$ cat config.mk
export PLATFORM = ihp-sg13g2
export DESIGN_NAME = i2c_master_write_sequencer_flat
export DESIGN_NICKNAME = d
export VERILOG_FILES = /design/src/rtl/i2c_master_write_sequencer_if.sv /design/src/rtl/i2c_master_write_sequencer.sv /design/src/flat_wrapper.sv
export SDC_FILE = /design/constraint.sdc
export NUM_CORES = 1
export LEC_CHECK = 0
export ABC_CLOCK_PERIOD_IN_PS = 1200
export BUFFER_PORTS_ARGS = -buffer_cell sg13g2_buf_2
export CAP_MARGIN = 10
export CORE_MARGIN = 20
export CORE_UTILIZATION = 55
export CTS_CLUSTER_DIAMETER = 150
export DETAILED_ROUTE_END_ITERATION = 16
export PLACE_DENSITY_LB_ADDON = 0.3
export SLEW_MARGIN = 20
export SYNTH_ARGS = -nofsm -noshare
export SYNTH_HDL_FRONTEND = slang
export SYNTH_SLANG_ARGS = --single-unit
$ cat constraint.sdc
create_clock -name clk_i -period 1.2 [get_ports clk_i]
set_input_delay 0.18 -clock clk_i [delete_from_list [all_inputs] [get_ports clk_i]]
set_output_delay 0.18 -clock clk_i [all_outputs]
set_load 0.02 [all_outputs]
$ cat src/rtl/i2c_master_write_sequencer_if.sv
// Host/engine bundle for the I2C write sequencer: host request + byte stream,
// write-engine and ACK-read-engine handshakes, status flags.
interface i2c_master_write_sequencer_if #(
    parameter int COUNT_W = 8
);
    logic               start;
    logic [6:0]         slave_addr;
    logic [COUNT_W-1:0] byte_count;
    logic [7:0]         tx_data;
    logic               tx_valid;
    logic               tx_ready;
    logic               busy;
    logic               done;
    logic               nack_err;
    logic               timeout_err;
    logic               wr_go;
    logic [2:0]         wr_command;
    logic               wr_data;
    logic               wr_load;
    logic               wr_finish;
    logic               rd_go;
    logic               rd_finish;
    logic               rd_bit;

    // master: the sequencer itself
    modport master (
        input  start, slave_addr, byte_count, tx_data, tx_valid,
        input  wr_load, wr_finish, rd_finish, rd_bit,
        output tx_ready, busy, done, nack_err, timeout_err,
        output wr_go, wr_command, wr_data, rd_go
    );

    // slave: host plus bit engines
    modport slave (
        output start, slave_addr, byte_count, tx_data, tx_valid,
        output wr_load, wr_finish, rd_finish, rd_bit,
        input  tx_ready, busy, done, nack_err, timeout_err,
        input  wr_go, wr_command, wr_data, rd_go
    );
endinterface

$ cat src/rtl/i2c_master_write_sequencer.sv
// I2C write transaction sequencer: START, address+W, N data bytes, STOP.
// Optional engine-wait watchdog enabled by defining I2C_SEQ_TIMEOUT_EN.
module i2c_master_write_sequencer #(
    parameter int COUNT_W        = 8,
    parameter int TIMEOUT_CYCLES = 4096
) (
    input logic                          clk_i,
    input logic                          rst_i,
    i2c_master_write_sequencer_if.master bus_if
);
    typedef enum logic [3:0] {
        S_IDLE, S_START, S_ADDR, S_ADDR_ACK, S_FETCH,
        S_DATA, S_DATA_ACK, S_STOP, S_DONE
    } state_t;

    state_t             state_q, state_d;
    logic               issue_q, issue_d;
    logic [7:0]         shift_q, shift_d;
    logic [6:0]         addr_q, addr_d;
    logic [COUNT_W-1:0] remaining_q, remaining_d;
    logic               nack_q, nack_d;

    logic               wr_phase, rd_phase, eng_finish, op_done, tx_ready;
    logic [2:0]         wr_command;

`ifdef I2C_SEQ_TIMEOUT_EN
    localparam int WD_W = $clog2(TIMEOUT_CYCLES + 1);
    logic [WD_W-1:0]    wd_q, wd_d;
    logic               timeout_q, timeout_d;
`endif

    assign wr_phase   = (state_q == S_START) || (state_q == S_ADDR) ||
                        (state_q == S_DATA)  || (state_q == S_STOP);
    assign rd_phase   = (state_q == S_ADDR_ACK) || (state_q == S_DATA_ACK);
    assign eng_finish = wr_phase ? bus_if.wr_finish : bus_if.rd_finish;
    // An op completes on the ISSUE-phase cycle where the engine reports finish.
    assign op_done    = (wr_phase || rd_phase) && issue_q && eng_finish;

    always_ff @(posedge clk_i or posedge rst_i) begin
        if (rst_i) begin
            state_q     <= S_IDLE;
            issue_q     <= 1'b0;
            shift_q     <= '0;
            addr_q      <= '0;
            remaining_q <= '0;
            nack_q      <= 1'b0;
`ifdef I2C_SEQ_TIMEOUT_EN
            wd_q        <= '0;
            timeout_q   <= 1'b0;
`endif
        end else begin
            state_q     <= state_d;
            issue_q     <= issue_d;
            shift_q     <= shift_d;
            addr_q      <= addr_d;
            remaining_q <= remaining_d;
            nack_q      <= nack_d;
`ifdef I2C_SEQ_TIMEOUT_EN
            wd_q        <= wd_d;
            timeout_q   <= timeout_d;
`endif
        end
    end

    always_comb begin
        state_d     = state_q;
        issue_d     = issue_q;
        shift_d     = bus_if.wr_load ? {shift_q[6:0], 1'b0} : shift_q;
        addr_d      = addr_q;
        remaining_d = remaining_q;
        nack_d      = nack_q;
        tx_ready    = 1'b0;
`ifdef I2C_SEQ_TIMEOUT_EN
        wd_d        = '0;
        timeout_d   = timeout_q;
`endif

        // WAIT_LOW -> ISSUE once the engine has dropped finish from the previous op
        if ((wr_phase || rd_phase) && !issue_q && !eng_finish) begin
            issue_d = 1'b1;
        end

        case (state_q)
            S_IDLE: begin
                if (bus_if.start) begin
                    addr_d      = bus_if.slave_addr;
                    remaining_d = bus_if.byte_count;
                    nack_d      = 1'b0;
`ifdef I2C_SEQ_TIMEOUT_EN
                    timeout_d   = 1'b0;
`endif
                    issue_d     = 1'b0;
                    state_d     = S_START;
                end
            end
            S_START: begin
                if (op_done) begin
                    shift_d = {addr_q, 1'b0};
                    issue_d = 1'b0;
                    state_d = S_ADDR;
                end
            end
            S_ADDR: begin
                if (op_done) begin
                    issue_d = 1'b0;
                    state_d = S_ADDR_ACK;
                end
            end
            S_ADDR_ACK, S_DATA_ACK: begin
                if (op_done) begin
                    issue_d = 1'b0;
                    if (bus_if.rd_bit) begin
                        nack_d  = 1'b1;
                        state_d = S_STOP;
                    end else if (remaining_q == '0) begin
                        state_d = S_STOP;
                    end else begin
                        state_d = S_FETCH;
                    end
                end
            end
            S_FETCH: begin
                if (bus_if.tx_valid) begin
                    tx_ready    = 1'b1;
                    shift_d     = bus_if.tx_data;
                    remaining_d = remaining_q - COUNT_W'(1);
                    issue_d     = 1'b0;
                    state_d     = S_DATA;
                end
            end
            S_DATA: begin
                if (op_done) begin
                    issue_d = 1'b0;
                    state_d = S_DATA_ACK;
                end
            end
            S_STOP: begin
                if (op_done) begin
                    issue_d = 1'b0;
                    state_d = S_DONE;
                end
            end
            S_DONE: begin
                state_d = S_IDLE;
            end
            default: begin
                state_d = S_IDLE;
            end
        endcase

`ifdef I2C_SEQ_TIMEOUT_EN
        // Watchdog restarts on every phase change; expiry abandons the bus without STOP
        if (wr_phase || rd_phase) begin
            if ((issue_d != issue_q) || (state_d != state_q)) begin
                wd_d = '0;
            end else if (wd_q == WD_W'(TIMEOUT_CYCLES - 1)) begin
                timeout_d = 1'b1;
                issue_d   = 1'b0;
                state_d   = S_DONE;
            end else begin
                wd_d = wd_q + WD_W'(1);
            end
        end
`endif
    end

    always_comb begin
        case (state_q)
            S_START:        wr_command = 3'b001;
            S_ADDR, S_DATA: wr_command = 3'b011;
            S_STOP:         wr_command = 3'b100;
            default:        wr_command = 3'b000;
        endcase
    end

    // go strobes decode straight from registered state so reset drops them at once
    assign bus_if.wr_go      = wr_phase && issue_q;
    assign bus_if.rd_go      = rd_phase && issue_q;
    assign bus_if.wr_command = wr_command;
    assign bus_if.wr_data    = shift_q[7];
    assign bus_if.tx_ready   = tx_ready;
    assign bus_if.busy       = (state_q != S_IDLE);
    assign bus_if.done       = (state_q == S_DONE);
    assign bus_if.nack_err   = nack_q;
`ifdef I2C_SEQ_TIMEOUT_EN
    assign bus_if.timeout_err = timeout_q;
`else
    assign bus_if.timeout_err = 1'b0;
`endif

endmodule

$ cat src/flat_wrapper.sv
// flat-port wrapper written by rule: the top's interface ports become plain ports
module i2c_master_write_sequencer_flat 
#(
    parameter int COUNT_W        = 8,
    parameter int TIMEOUT_CYCLES = 4096
)
  (clk_i, rst_i, bus_if_start, bus_if_slave_addr, bus_if_byte_count, bus_if_tx_data, bus_if_tx_valid, bus_if_wr_load, bus_if_wr_finish, bus_if_rd_finish, bus_if_rd_bit, bus_if_tx_ready, bus_if_busy, bus_if_done, bus_if_nack_err, bus_if_timeout_err, bus_if_wr_go, bus_if_wr_command, bus_if_wr_data, bus_if_rd_go);
  i2c_master_write_sequencer_if #(.COUNT_W(COUNT_W)) bus_if_i ();
  input logic clk_i;
  input logic rst_i;
  input wire logic [$bits(bus_if_i.start)-1:0] bus_if_start;
  input wire logic [$bits(bus_if_i.slave_addr)-1:0] bus_if_slave_addr;
  input wire logic [$bits(bus_if_i.byte_count)-1:0] bus_if_byte_count;
  input wire logic [$bits(bus_if_i.tx_data)-1:0] bus_if_tx_data;
  input wire logic [$bits(bus_if_i.tx_valid)-1:0] bus_if_tx_valid;
  input wire logic [$bits(bus_if_i.wr_load)-1:0] bus_if_wr_load;
  input wire logic [$bits(bus_if_i.wr_finish)-1:0] bus_if_wr_finish;
  input wire logic [$bits(bus_if_i.rd_finish)-1:0] bus_if_rd_finish;
  input wire logic [$bits(bus_if_i.rd_bit)-1:0] bus_if_rd_bit;
  output wire logic [$bits(bus_if_i.tx_ready)-1:0] bus_if_tx_ready;
  output wire logic [$bits(bus_if_i.busy)-1:0] bus_if_busy;
  output wire logic [$bits(bus_if_i.done)-1:0] bus_if_done;
  output wire logic [$bits(bus_if_i.nack_err)-1:0] bus_if_nack_err;
  output wire logic [$bits(bus_if_i.timeout_err)-1:0] bus_if_timeout_err;
  output wire logic [$bits(bus_if_i.wr_go)-1:0] bus_if_wr_go;
  output wire logic [$bits(bus_if_i.wr_command)-1:0] bus_if_wr_command;
  output wire logic [$bits(bus_if_i.wr_data)-1:0] bus_if_wr_data;
  output wire logic [$bits(bus_if_i.rd_go)-1:0] bus_if_rd_go;
  assign bus_if_i.start = bus_if_start;
  assign bus_if_i.slave_addr = bus_if_slave_addr;
  assign bus_if_i.byte_count = bus_if_byte_count;
  assign bus_if_i.tx_data = bus_if_tx_data;
  assign bus_if_i.tx_valid = bus_if_tx_valid;
  assign bus_if_i.wr_load = bus_if_wr_load;
  assign bus_if_i.wr_finish = bus_if_wr_finish;
  assign bus_if_i.rd_finish = bus_if_rd_finish;
  assign bus_if_i.rd_bit = bus_if_rd_bit;
  assign bus_if_tx_ready = bus_if_i.tx_ready;
  assign bus_if_busy = bus_if_i.busy;
  assign bus_if_done = bus_if_i.done;
  assign bus_if_nack_err = bus_if_i.nack_err;
  assign bus_if_timeout_err = bus_if_i.timeout_err;
  assign bus_if_wr_go = bus_if_i.wr_go;
  assign bus_if_wr_command = bus_if_i.wr_command;
  assign bus_if_wr_data = bus_if_i.wr_data;
  assign bus_if_rd_go = bus_if_i.rd_go;
  i2c_master_write_sequencer #(.COUNT_W(COUNT_W), .TIMEOUT_CYCLES(TIMEOUT_CYCLES)) u_core (.clk_i(clk_i), .rst_i(rst_i), .bus_if(bus_if_i));
endmodule
* Word-level counts from Yosys, hierarchy flattened
Cells that the tools add are included.
** Cells by class
- Reductions and logical operators :: 25
- Mux-type cells :: 30
- $lt $le $gt $ge :: 0
- Multipliers :: 0
- Add/subtract/negate cells :: 1
- Divide/modulo/power cells :: 0
- Shifts and indexed selects :: 0
- Eq/ne operators :: 16
- Bitwise logic cells :: 0
** Operators with widths (count)
- 2-to-1 mux 8 bit :: 5
- 2-to-1 mux 4 bit :: 8
- one-hot mux 8 bit (2 select lines) :: 2
- one-hot mux 4 bit (7 select lines) :: 1
- equality test 4 x 3 -> 1 bit (second input constant) :: 4
- 2-to-1 mux 1 bit :: 10
- inequality test 2 x 1 -> 1 bit (second input constant) :: 5
- one-hot mux 3 bit (3 select lines) :: 1
- equality test 4 x 2 -> 1 bit (second input constant) :: 2
- zero test 8 bit :: 1
- subtractor 8 x 1 -> 8 bit (second input constant) :: 1
- AND reduction 7 bit :: 1
- logical AND 1 bit :: 6
- inequality test 2 bit (second input constant) :: 3
- OR reduction 6 bit :: 1
- logical OR 1 bit :: 5
- equality test 4 x 1 -> 1 bit (second input constant) :: 1
- equality test 4 bit (second input constant) :: 1
- zero test 4 bit :: 1
- AND reduction 4 bit :: 1
- nonzero test 2 bit :: 2
- nonzero test 4 bit :: 1
- OR reduction 2 bit :: 2
- one-hot mux 1 bit (3 select lines) :: 1
- 5 further kinds :: 6
** Word-level totals
- Memory bits (writable) :: 0
- Memories :: 0
- Bits of input ports :: 31
- Output and inout bits :: 11
- Register bits :: 29
- Logic and storage cells :: 78
- ROM bits :: 0
- Bits in latches :: 0

* Longest topological paths before layout
Gate-level depths: netlist of run 1.
- Depth after elaboration :: 10
- Depth in mapped cells :: 7

* Worst setup path after synthesis of run 1
OpenSTA, ideal clock, no wires.
- Kind :: reg-to-reg
- From :: register u_core.state_q[1]
- To :: register u_core.remaining_q[3]
- Stages on the path, launching flop included :: 8
- Clock period less this slack :: 1090 ps
- Buffers on the path :: 2
- Slack :: 110 ps
- Library setup time :: 118 ps
- Required time :: 1082 ps
- Arrival :: 972 ps
- Cells stage by stage :: dfrbpq_1 -> buf_16 -> nor3_2 -> and2_1 -> buf_1 -> mux2_1 -> a22oi_1 -> inv_1
** Between the ends
- Longest elaborated chain between the ends :: 3
- Elaborated cells between the ends (all ways) :: 7
- Classes of those cells :: eq/ne (3); mux (1); reduce/logical (3)
** Ends and longest elaborated chain
- start: declaration :: RTL line i2c_master_write_sequencer.sv:16 : state_t state_q, state_d;
- start signal: assignment :: RTL line i2c_master_write_sequencer.sv:52 : state_q <= state_d;
- equality test 4 x 3 -> 1 bit or zero test 4 bit (tied branches) :: RTL line i2c_master_write_sequencer.sv:83 : case (state_q)
- inequality test 2 bit (no source line) or nonzero test 2 bit (tied branches)
- AND reduction 3 bit (no source line)
- end signal: assignment :: RTL line i2c_master_write_sequencer.sv:56 : remaining_q <= remaining_d;
- end: declaration :: RTL line i2c_master_write_sequencer.sv:20 : logic [COUNT_W-1:0] remaining_q, remaining_d;
Several ways; a longest one is shown, not always the timed one.
A chain may end at the register's enable or synchronous reset.

* Worst setup path after layout of run 1
- From :: register u_core.state_q[1]
- To :: output port bus_if_wr_go
** Between the ends
- Longest elaborated chain between the ends :: 5
- Elaborated cells between the ends (all ways) :: 8
- Classes of those cells :: eq/ne (4); reduce/logical (4)
** Ends and longest elaborated chain
- equality test 4 x 1 -> 1 bit or equality test 4 x 2 -> 1 bit (tied branches) :: RTL line i2c_master_write_sequencer.sv:32 : assign wr_phase = (state_q == S_START) || (state_q == S_ADDR) ||
- logical OR 1 bit (2 in series) :: RTL line i2c_master_write_sequencer.sv:32
- logical OR 1 bit * :: RTL line i2c_master_write_sequencer.sv:33 : (state_q == S_DATA) || (state_q == S_STOP);
- logical AND 1 bit * :: RTL line i2c_master_write_sequencer.sv:177 : assign bus_if.wr_go = wr_phase && issue_q;
- end: declaration :: RTL line flat_wrapper.sv:25 : output wire logic [$bits(bus_if_i.wr_go)-1:0] bus_if_wr_go;
Every way passes the cells marked *; elsewhere a longest branch is shown, timed or not.

==> metrics.cfg, run 1 <==
[critical_path]
critPathSlowestCell = dfrbpq_2
crit_fanout = 5
critPathTopFamily = simple AND/OR/NAND/NOR gates
cp_num_buf_inv = 1
cp-end-kind = output pin
cp.required_ns = 1.02
worst_setup_path_start_kind = flop
path_class = reg -> out
slowest_delay_ns = 0.21
cp_cell_sequence = nor2b_2 -> nand2_2 -> a21oi_2 -> and2_1 -> buf_8
arrival_ns = 0.98

[finish]
final_common_cell = buf_2
layout-drive-gt1-share_pct = 25.6
syn_to_final_growth_pct = 24.1
final_cell_mix = buf_2 (40), buf_1 (32), o21ai_1 (27)
diodes = 0
num-nets-final = 303
utilization_pct = 72.1
fin_area_um2 = 3880
stdcell_count = 273
fillCellCount = 267

[global_routing]
antenna_found_initial = 0
grt_pass1_wl_um = 9680
grt_max_degree = 9
grt_pass1_vias = 1545
grt_overflow = 0
grt.total_usage_pct = 6.47

[floorplanning]
initial_utilization_pct = 58.1
dieArea_um2 = 13300
die_w_um = 115
die_y_um = 115
rows = 19
ios = 42
core_area_um2 = 5380
nWellTaps = 0

[timing]
max_slew_margin_pct = 91.2
skew_ns = 0.00604
min_period_ns = 1.16
hold_viol = 0
fmax_mhz = 865
finalHoldWorstSlack_ns = 0.152
worst_slew_pin_slew_ns = 0.221
drv_slew = 0
setup_violations = 0
period_share_pct = 96.3
drv_fanout = 0

[drt]
wl_metal3_um = 2530
firstDrtPassIters = 4
wl_metal2_um = 3640
drc = 0
ant_nets = 0
wl_metal4_um = 169
wl_per_cell_um = 23.2
drt_iter0_drc = 113
drt-total-wl_um = 6340
vias = 1627
via_per_inst = 5.96

[yosys]
ys_seq_elements = 29
synth_nets = 226
synth_warnings = 1
yosys_most_used_dff = dfrbpq_1
avgSynthCellArea_um2 = 16.0
seq_area_frac_synth_pct = 45.5
yosysTopAreaCellShare_pct = 45.5
netlist_area_um2 = 3120
synth_cell_type_count = 33
synth.largest_area_cell = dfrbpq_1
synth.area.top_cells = dfrbpq_1 (46%), o21ai_1 (7.8%), mux2_1 (7.0%)
syn_inst = 195

[cts]
cts_root_buf = buf_4
clk_path_buf_depth = 2
clk_pin_slew_ns = 0.04
clock_sinks = 29
cts_made_buffers = 9
tritoncts = done
clock_latency_ns = 0.22
htreeDepth = 3

[place]
place_hpwl_um = 4830
io_buffers = 40
place_inst = 250
gp_congestion = 0.517
dpl_cell_area_um2 = 3540

[pwr]
powerDensity_nw_per_um2 = 1010
swShare_pct = 28.9
ir_drop_uv = 8780
p_total_uw = 3910
combPwrFrac_pct = 34.8
p_seq_share_pct = 51.7
p_switching_uw = 1130
intPower_uw = 2780
pwr-share-clk_pct = 13.5
leakagePower_uw = 0.118

[outcome]
outcome = finished clean

[worst_hold_path]
hp-class = in -> reg

[job]
drv_cap = 0

-- Yosys cell counts, types with 2 or more instances --
cell,number
nor4_1,6
a21o_1,5
o21ai_1,27
dfrbpq_1,29
nand3_1,5
mux2_1,12
nand2b_1,4
nor2b_1,9
and3_1,3
and2_1,8
a22oi_1,12
nor2_1,8
a21oi_1,18
inv_1,12
nand2_1,9
nor3_1,3
buf_1,8
buf_8,2
-- state kept, by name, summed over array words and instances, names as in the netlist --
name / cells
u_core.state_q: 4
u_core.bus_if.nack_err: 1
u_core.addr_q: 7
u_core.shift_q: 8
u_core.remaining_q: 8
u_core.issue_q: 1
-- final timing paths --
kind | cells past startpoint | slack (ns) | end | startpoint
setup / recovery | 5 | 0.04 | bus_if_wr_go | u_core.state_q[1]
hold / removal | 2 | 0.15 | u_core.shift_q[0] | bus_if_tx_data[0]
setup reg to reg | 6 | 0.08 | u_core.shift_q[2] | u_core.state_q[2]
hold reg to reg | 2 | 0.31 | u_core.remaining_q[7] | u_core.remaining_q[7]
max in group asynchronous | 3 | 0.63 | u_core.remaining_q[4] | rst_i
min in group asynchronous | 2 | 0.27 | u_core.state_q[2] | rst_i
-- metrics by stage --
step           TNS (ns)  setup WS [ns]
6_report              0         0.0442
3_5_place_dp          0         0.0293
2_1_floorplan         0          0.110
3_3_place_gp          0         0.0614
5_1_grt         -0.0115        -0.0115
4_1_cts               0        0.00241
-- logic make-up (layout without fill, tap and decap cells) --
logic type	Yosys count	count (layout)	share of synthesized area [%]
other	1	1	0.232
AO/OA/AOI/OAI	63	63	19.7
AND/OR/NAND/NOR	65	65	19.9
buffers and inverters	24	102	7.21
flip-flops	29	29	45.5
multiplexers	12	12	6.97
XOR/XNOR	1	1	0.465
-- power groups by stage --
stage	clock (µW)	combinational (µW)	sequential, µW
finish	529	1360	2020
global route	582	1480	2050
CTS	535	1220	2020
detailed placement	0	1170	2020
global placement	0	1150	2010
floorplan	0	854	1990
-- layout make-up --
cell class | count | area [µm²] | area share [%]
multi-input cells | 141 | 1500 | 38.8
repair buffers | 78 | 728 | 18.8
inverters | 12 | 65.3 | 1.69
flip-flops and latches | 29 | 1430 | 36.8
clock buffers | 9 | 131 | 3.37
tie cells | 1 | 7.26 | 0.187
clock inverters | 3 | 16.3 | 0.421
-- what timing repair did --
item,in CTS,in global routing
setup buffers,2,9
hold endpoints to repair,0,0
hold buffers,0,0
pin swaps,2,7
endpoints found under the setup margin,4,12
gates resized for setup,9,10
-- per-layer routing --
layer   up-vias  GRT usage [%]  share of wire, %
Metal5        -              0                 0
Metal4        0              0               2.7
Metal3       34           9.34                40
Metal2      722           17.6                57
Metal1      871              -                 -
(Power assumes the default switching activity.)
==> run 2, diff against run 1 <==
--- a/config.mk
+++ b/config.mk
@@ -13,6 +13,7 @@
 export CTS_CLUSTER_DIAMETER = 150
 export DETAILED_ROUTE_END_ITERATION = 16
 export PLACE_DENSITY_LB_ADDON = 0.3
+export SETUP_SLACK_MARGIN = 0.5
 export SLEW_MARGIN = 20
 export SYNTH_ARGS = -nofsm -noshare
 export SYNTH_HDL_FRONTEND = slang
==> run 2 against run 1 <==
The flow now finishes with violations (setup timing). Final cell count grew 12%. Worst hold slack got worse by 0.0052 ns. Routed wire length up 32%. Sequential power about the same. Clock skew rose by 0.0015 ns. Total power up 15%. Flip-flop and latch count is the same. Combinational power rose by 40%. Clock power increased by 4.9%. Count of clock-buffer cells in the layout grew 2. Non-clock buffer count increased by 31. Critical path type is now reg -> reg. Highest routed layer unchanged.
==> metrics.cfg, run 2 (synthesis results as in run 1) <==
[outcome]
outcome = finished, violations left
violations = setup timing

[critical_path]
path_class = reg -> reg
cp.required_ns = 1.30
crit_fanout = 3
cp_num_buf_inv = 3
critPathSlowestCell = nor4_2
arrival_ns = 1.31
cp-end-kind = flop
worst_setup_path_start_kind = flop
cp_cell_sequence = buf_2 -> buf_8 -> nand3_1 -> nor4_2 -> buf_2 -> nor4_2 -> a21o_1
slowest_delay_ns = 0.27
critPathTopFamily = simple AND/OR/NAND/NOR gates

[place]
place_hpwl_um = 4720
io_buffers = 40
gp_congestion = 0.552
place_inst = 242

[cts]
clock_sinks = 29
tritoncts = done
htreeDepth = 3
cts_made_buffers = 9
cts_hold_buf = 0
clk_pin_slew_ns = 0.04
clk_path_buf_depth = 2
clock_latency_ns = 0.22
cts_root_buf = buf_4

[timing]
period_share_pct = 101
finalSetupTns_ns = -0.0204
min_period_ns = 1.21
skew_ns = 0.00750
drv_slew = 0
rsz0062_at_grt = true
worst_slew_pin_slew_ns = 0.247
max_slew_margin_pct = 90.2
drv_fanout = 0
setup_violations = 3
fmax_mhz = 828
hold_viol = 0
finalWorstSetupSlack_ns = -0.00831

[floorplanning]
dieArea_um2 = 13300
die_w_um = 115
initial_utilization_pct = 58.1
rows = 19
die_y_um = 115
ios = 42
core_area_um2 = 5380
nWellTaps = 0

[finish]
diodes = 0
syn_to_final_growth_pct = 42.6
num-nets-final = 334
final_cell_mix = buf_2 (51), buf_1 (43), o21ai_1 (27)
top_regs = u_core.remaining_q x8, u_core.shift_q x8, u_core.addr_q x7
final_common_cell = buf_2
stdcell_count = 306
layout-drive-gt1-share_pct = 36.6

[pwr]
leakagePower_uw = 0.101
powerDensity_nw_per_um2 = 1010
ir_drop_uv = 10700

[global_routing]
grt.total_usage_pct = 7.74
gr-usage-metal3_pct = 11.2
grt_max_degree = 9
grt_busiest_layer = Metal2
grt_overflow = 0
metal2_usage_pct = 21.0
antenna_found_initial = 0
grt_pass1_vias = 1805
use_metal4_pct = 0.141
grt_pass1_wl_um = 11600

[drt]
firstDrtPassIters = 4
vias = 1962
drt_iter0_drc = 146
wl_per_cell_um = 27.3
via_per_inst = 6.41
drt-total-wl_um = 8360
drc = 0
ant_nets = 0

[job]
drv_cap = 0

[worst_hold_path]
hp-class = in -> reg

## run 2: routing by layer
| metal | wire [µm] | vias to the layer above |
|---|---|---|
| Metal4 | 791 | 0 |
| Metal2 | 4400 | 914 |
| Metal5 | 0 | - |
| Metal3 | 3160 | 112 |
| Metal1 | - | 936 |
## run 2: layout make-up
| type | count | area, µm² |
|---|---|---|
| Multi-Input combinational cell | 141 | 1580 |
| Sequential cell | 29 | 1430 |
| Timing Repair Buffer | 109 | 1200 |
| Fill cell | 188 | 925 |
| Clock buffer | 11 | 145 |
| Inverter | 12 | 72.6 |
| Clock inverter | 3 | 16.3 |
| Tie cell | 1 | 7.26 |
## run 2: worst paths after layout
kind / slack (ns) / cells past startpoint / end / startpoint
worst max-delay path: -0.008 / 7 / u_core.shift_q[0] / u_core.state_q[0]
worst min-delay path: 0.15 / 3 / u_core.remaining_q[2] / bus_if_byte_count[2]
worst max register to register: -0.008 / 7 / u_core.shift_q[0] / u_core.state_q[0]
worst min register to register: 0.31 / 2 / u_core.remaining_q[7] / u_core.remaining_q[7]
max in group asynchronous: 0.65 / 3 / u_core.remaining_q[4] / rst_i
min in group asynchronous: 0.23 / 2 / u_core.shift_q[4] / rst_i
## run 2: where the power goes
| group | total [µW] | switching (µW) | internal, µW |
|---|---|---|---|
| registers | 2040 | 202 | 1830 |
| clock network | 555 | 255 | 300 |
| logic | 1910 | 916 | 999 |
| total | 4510 | 1370 | 3130 |
## run 2: per-stage QoR
stage	worst slack [ns]	cell area [µm²]	util, %	hold slack (ns)	total power [µW]
detailed placement	0.0804	3530	65.6	0.295	3250
global placement	0.107	3530	65.6	0.292	3220
global route	-0.0671	4450	82.8	0.134	4730
finish	-0.00831	4450	82.8	0.146	4510
floorplan	0.133	3240	-	0.273	2990
CTS	0.0752	4140	77.0	0.133	4130
## run 2: worst min-delay path: stages
cell and delay (ns):
buf_2 0.06, nor2_2 0.05, a221oi_1 0.03
## run 2: what timing repair did
action,in CTS,in global routing
endpoints found under the setup margin,37,39
endpoints found under the hold margin,0,0
cloned,0,0
setup buffers,33,17
pin swaps,26,21
gates resized for setup,38,22
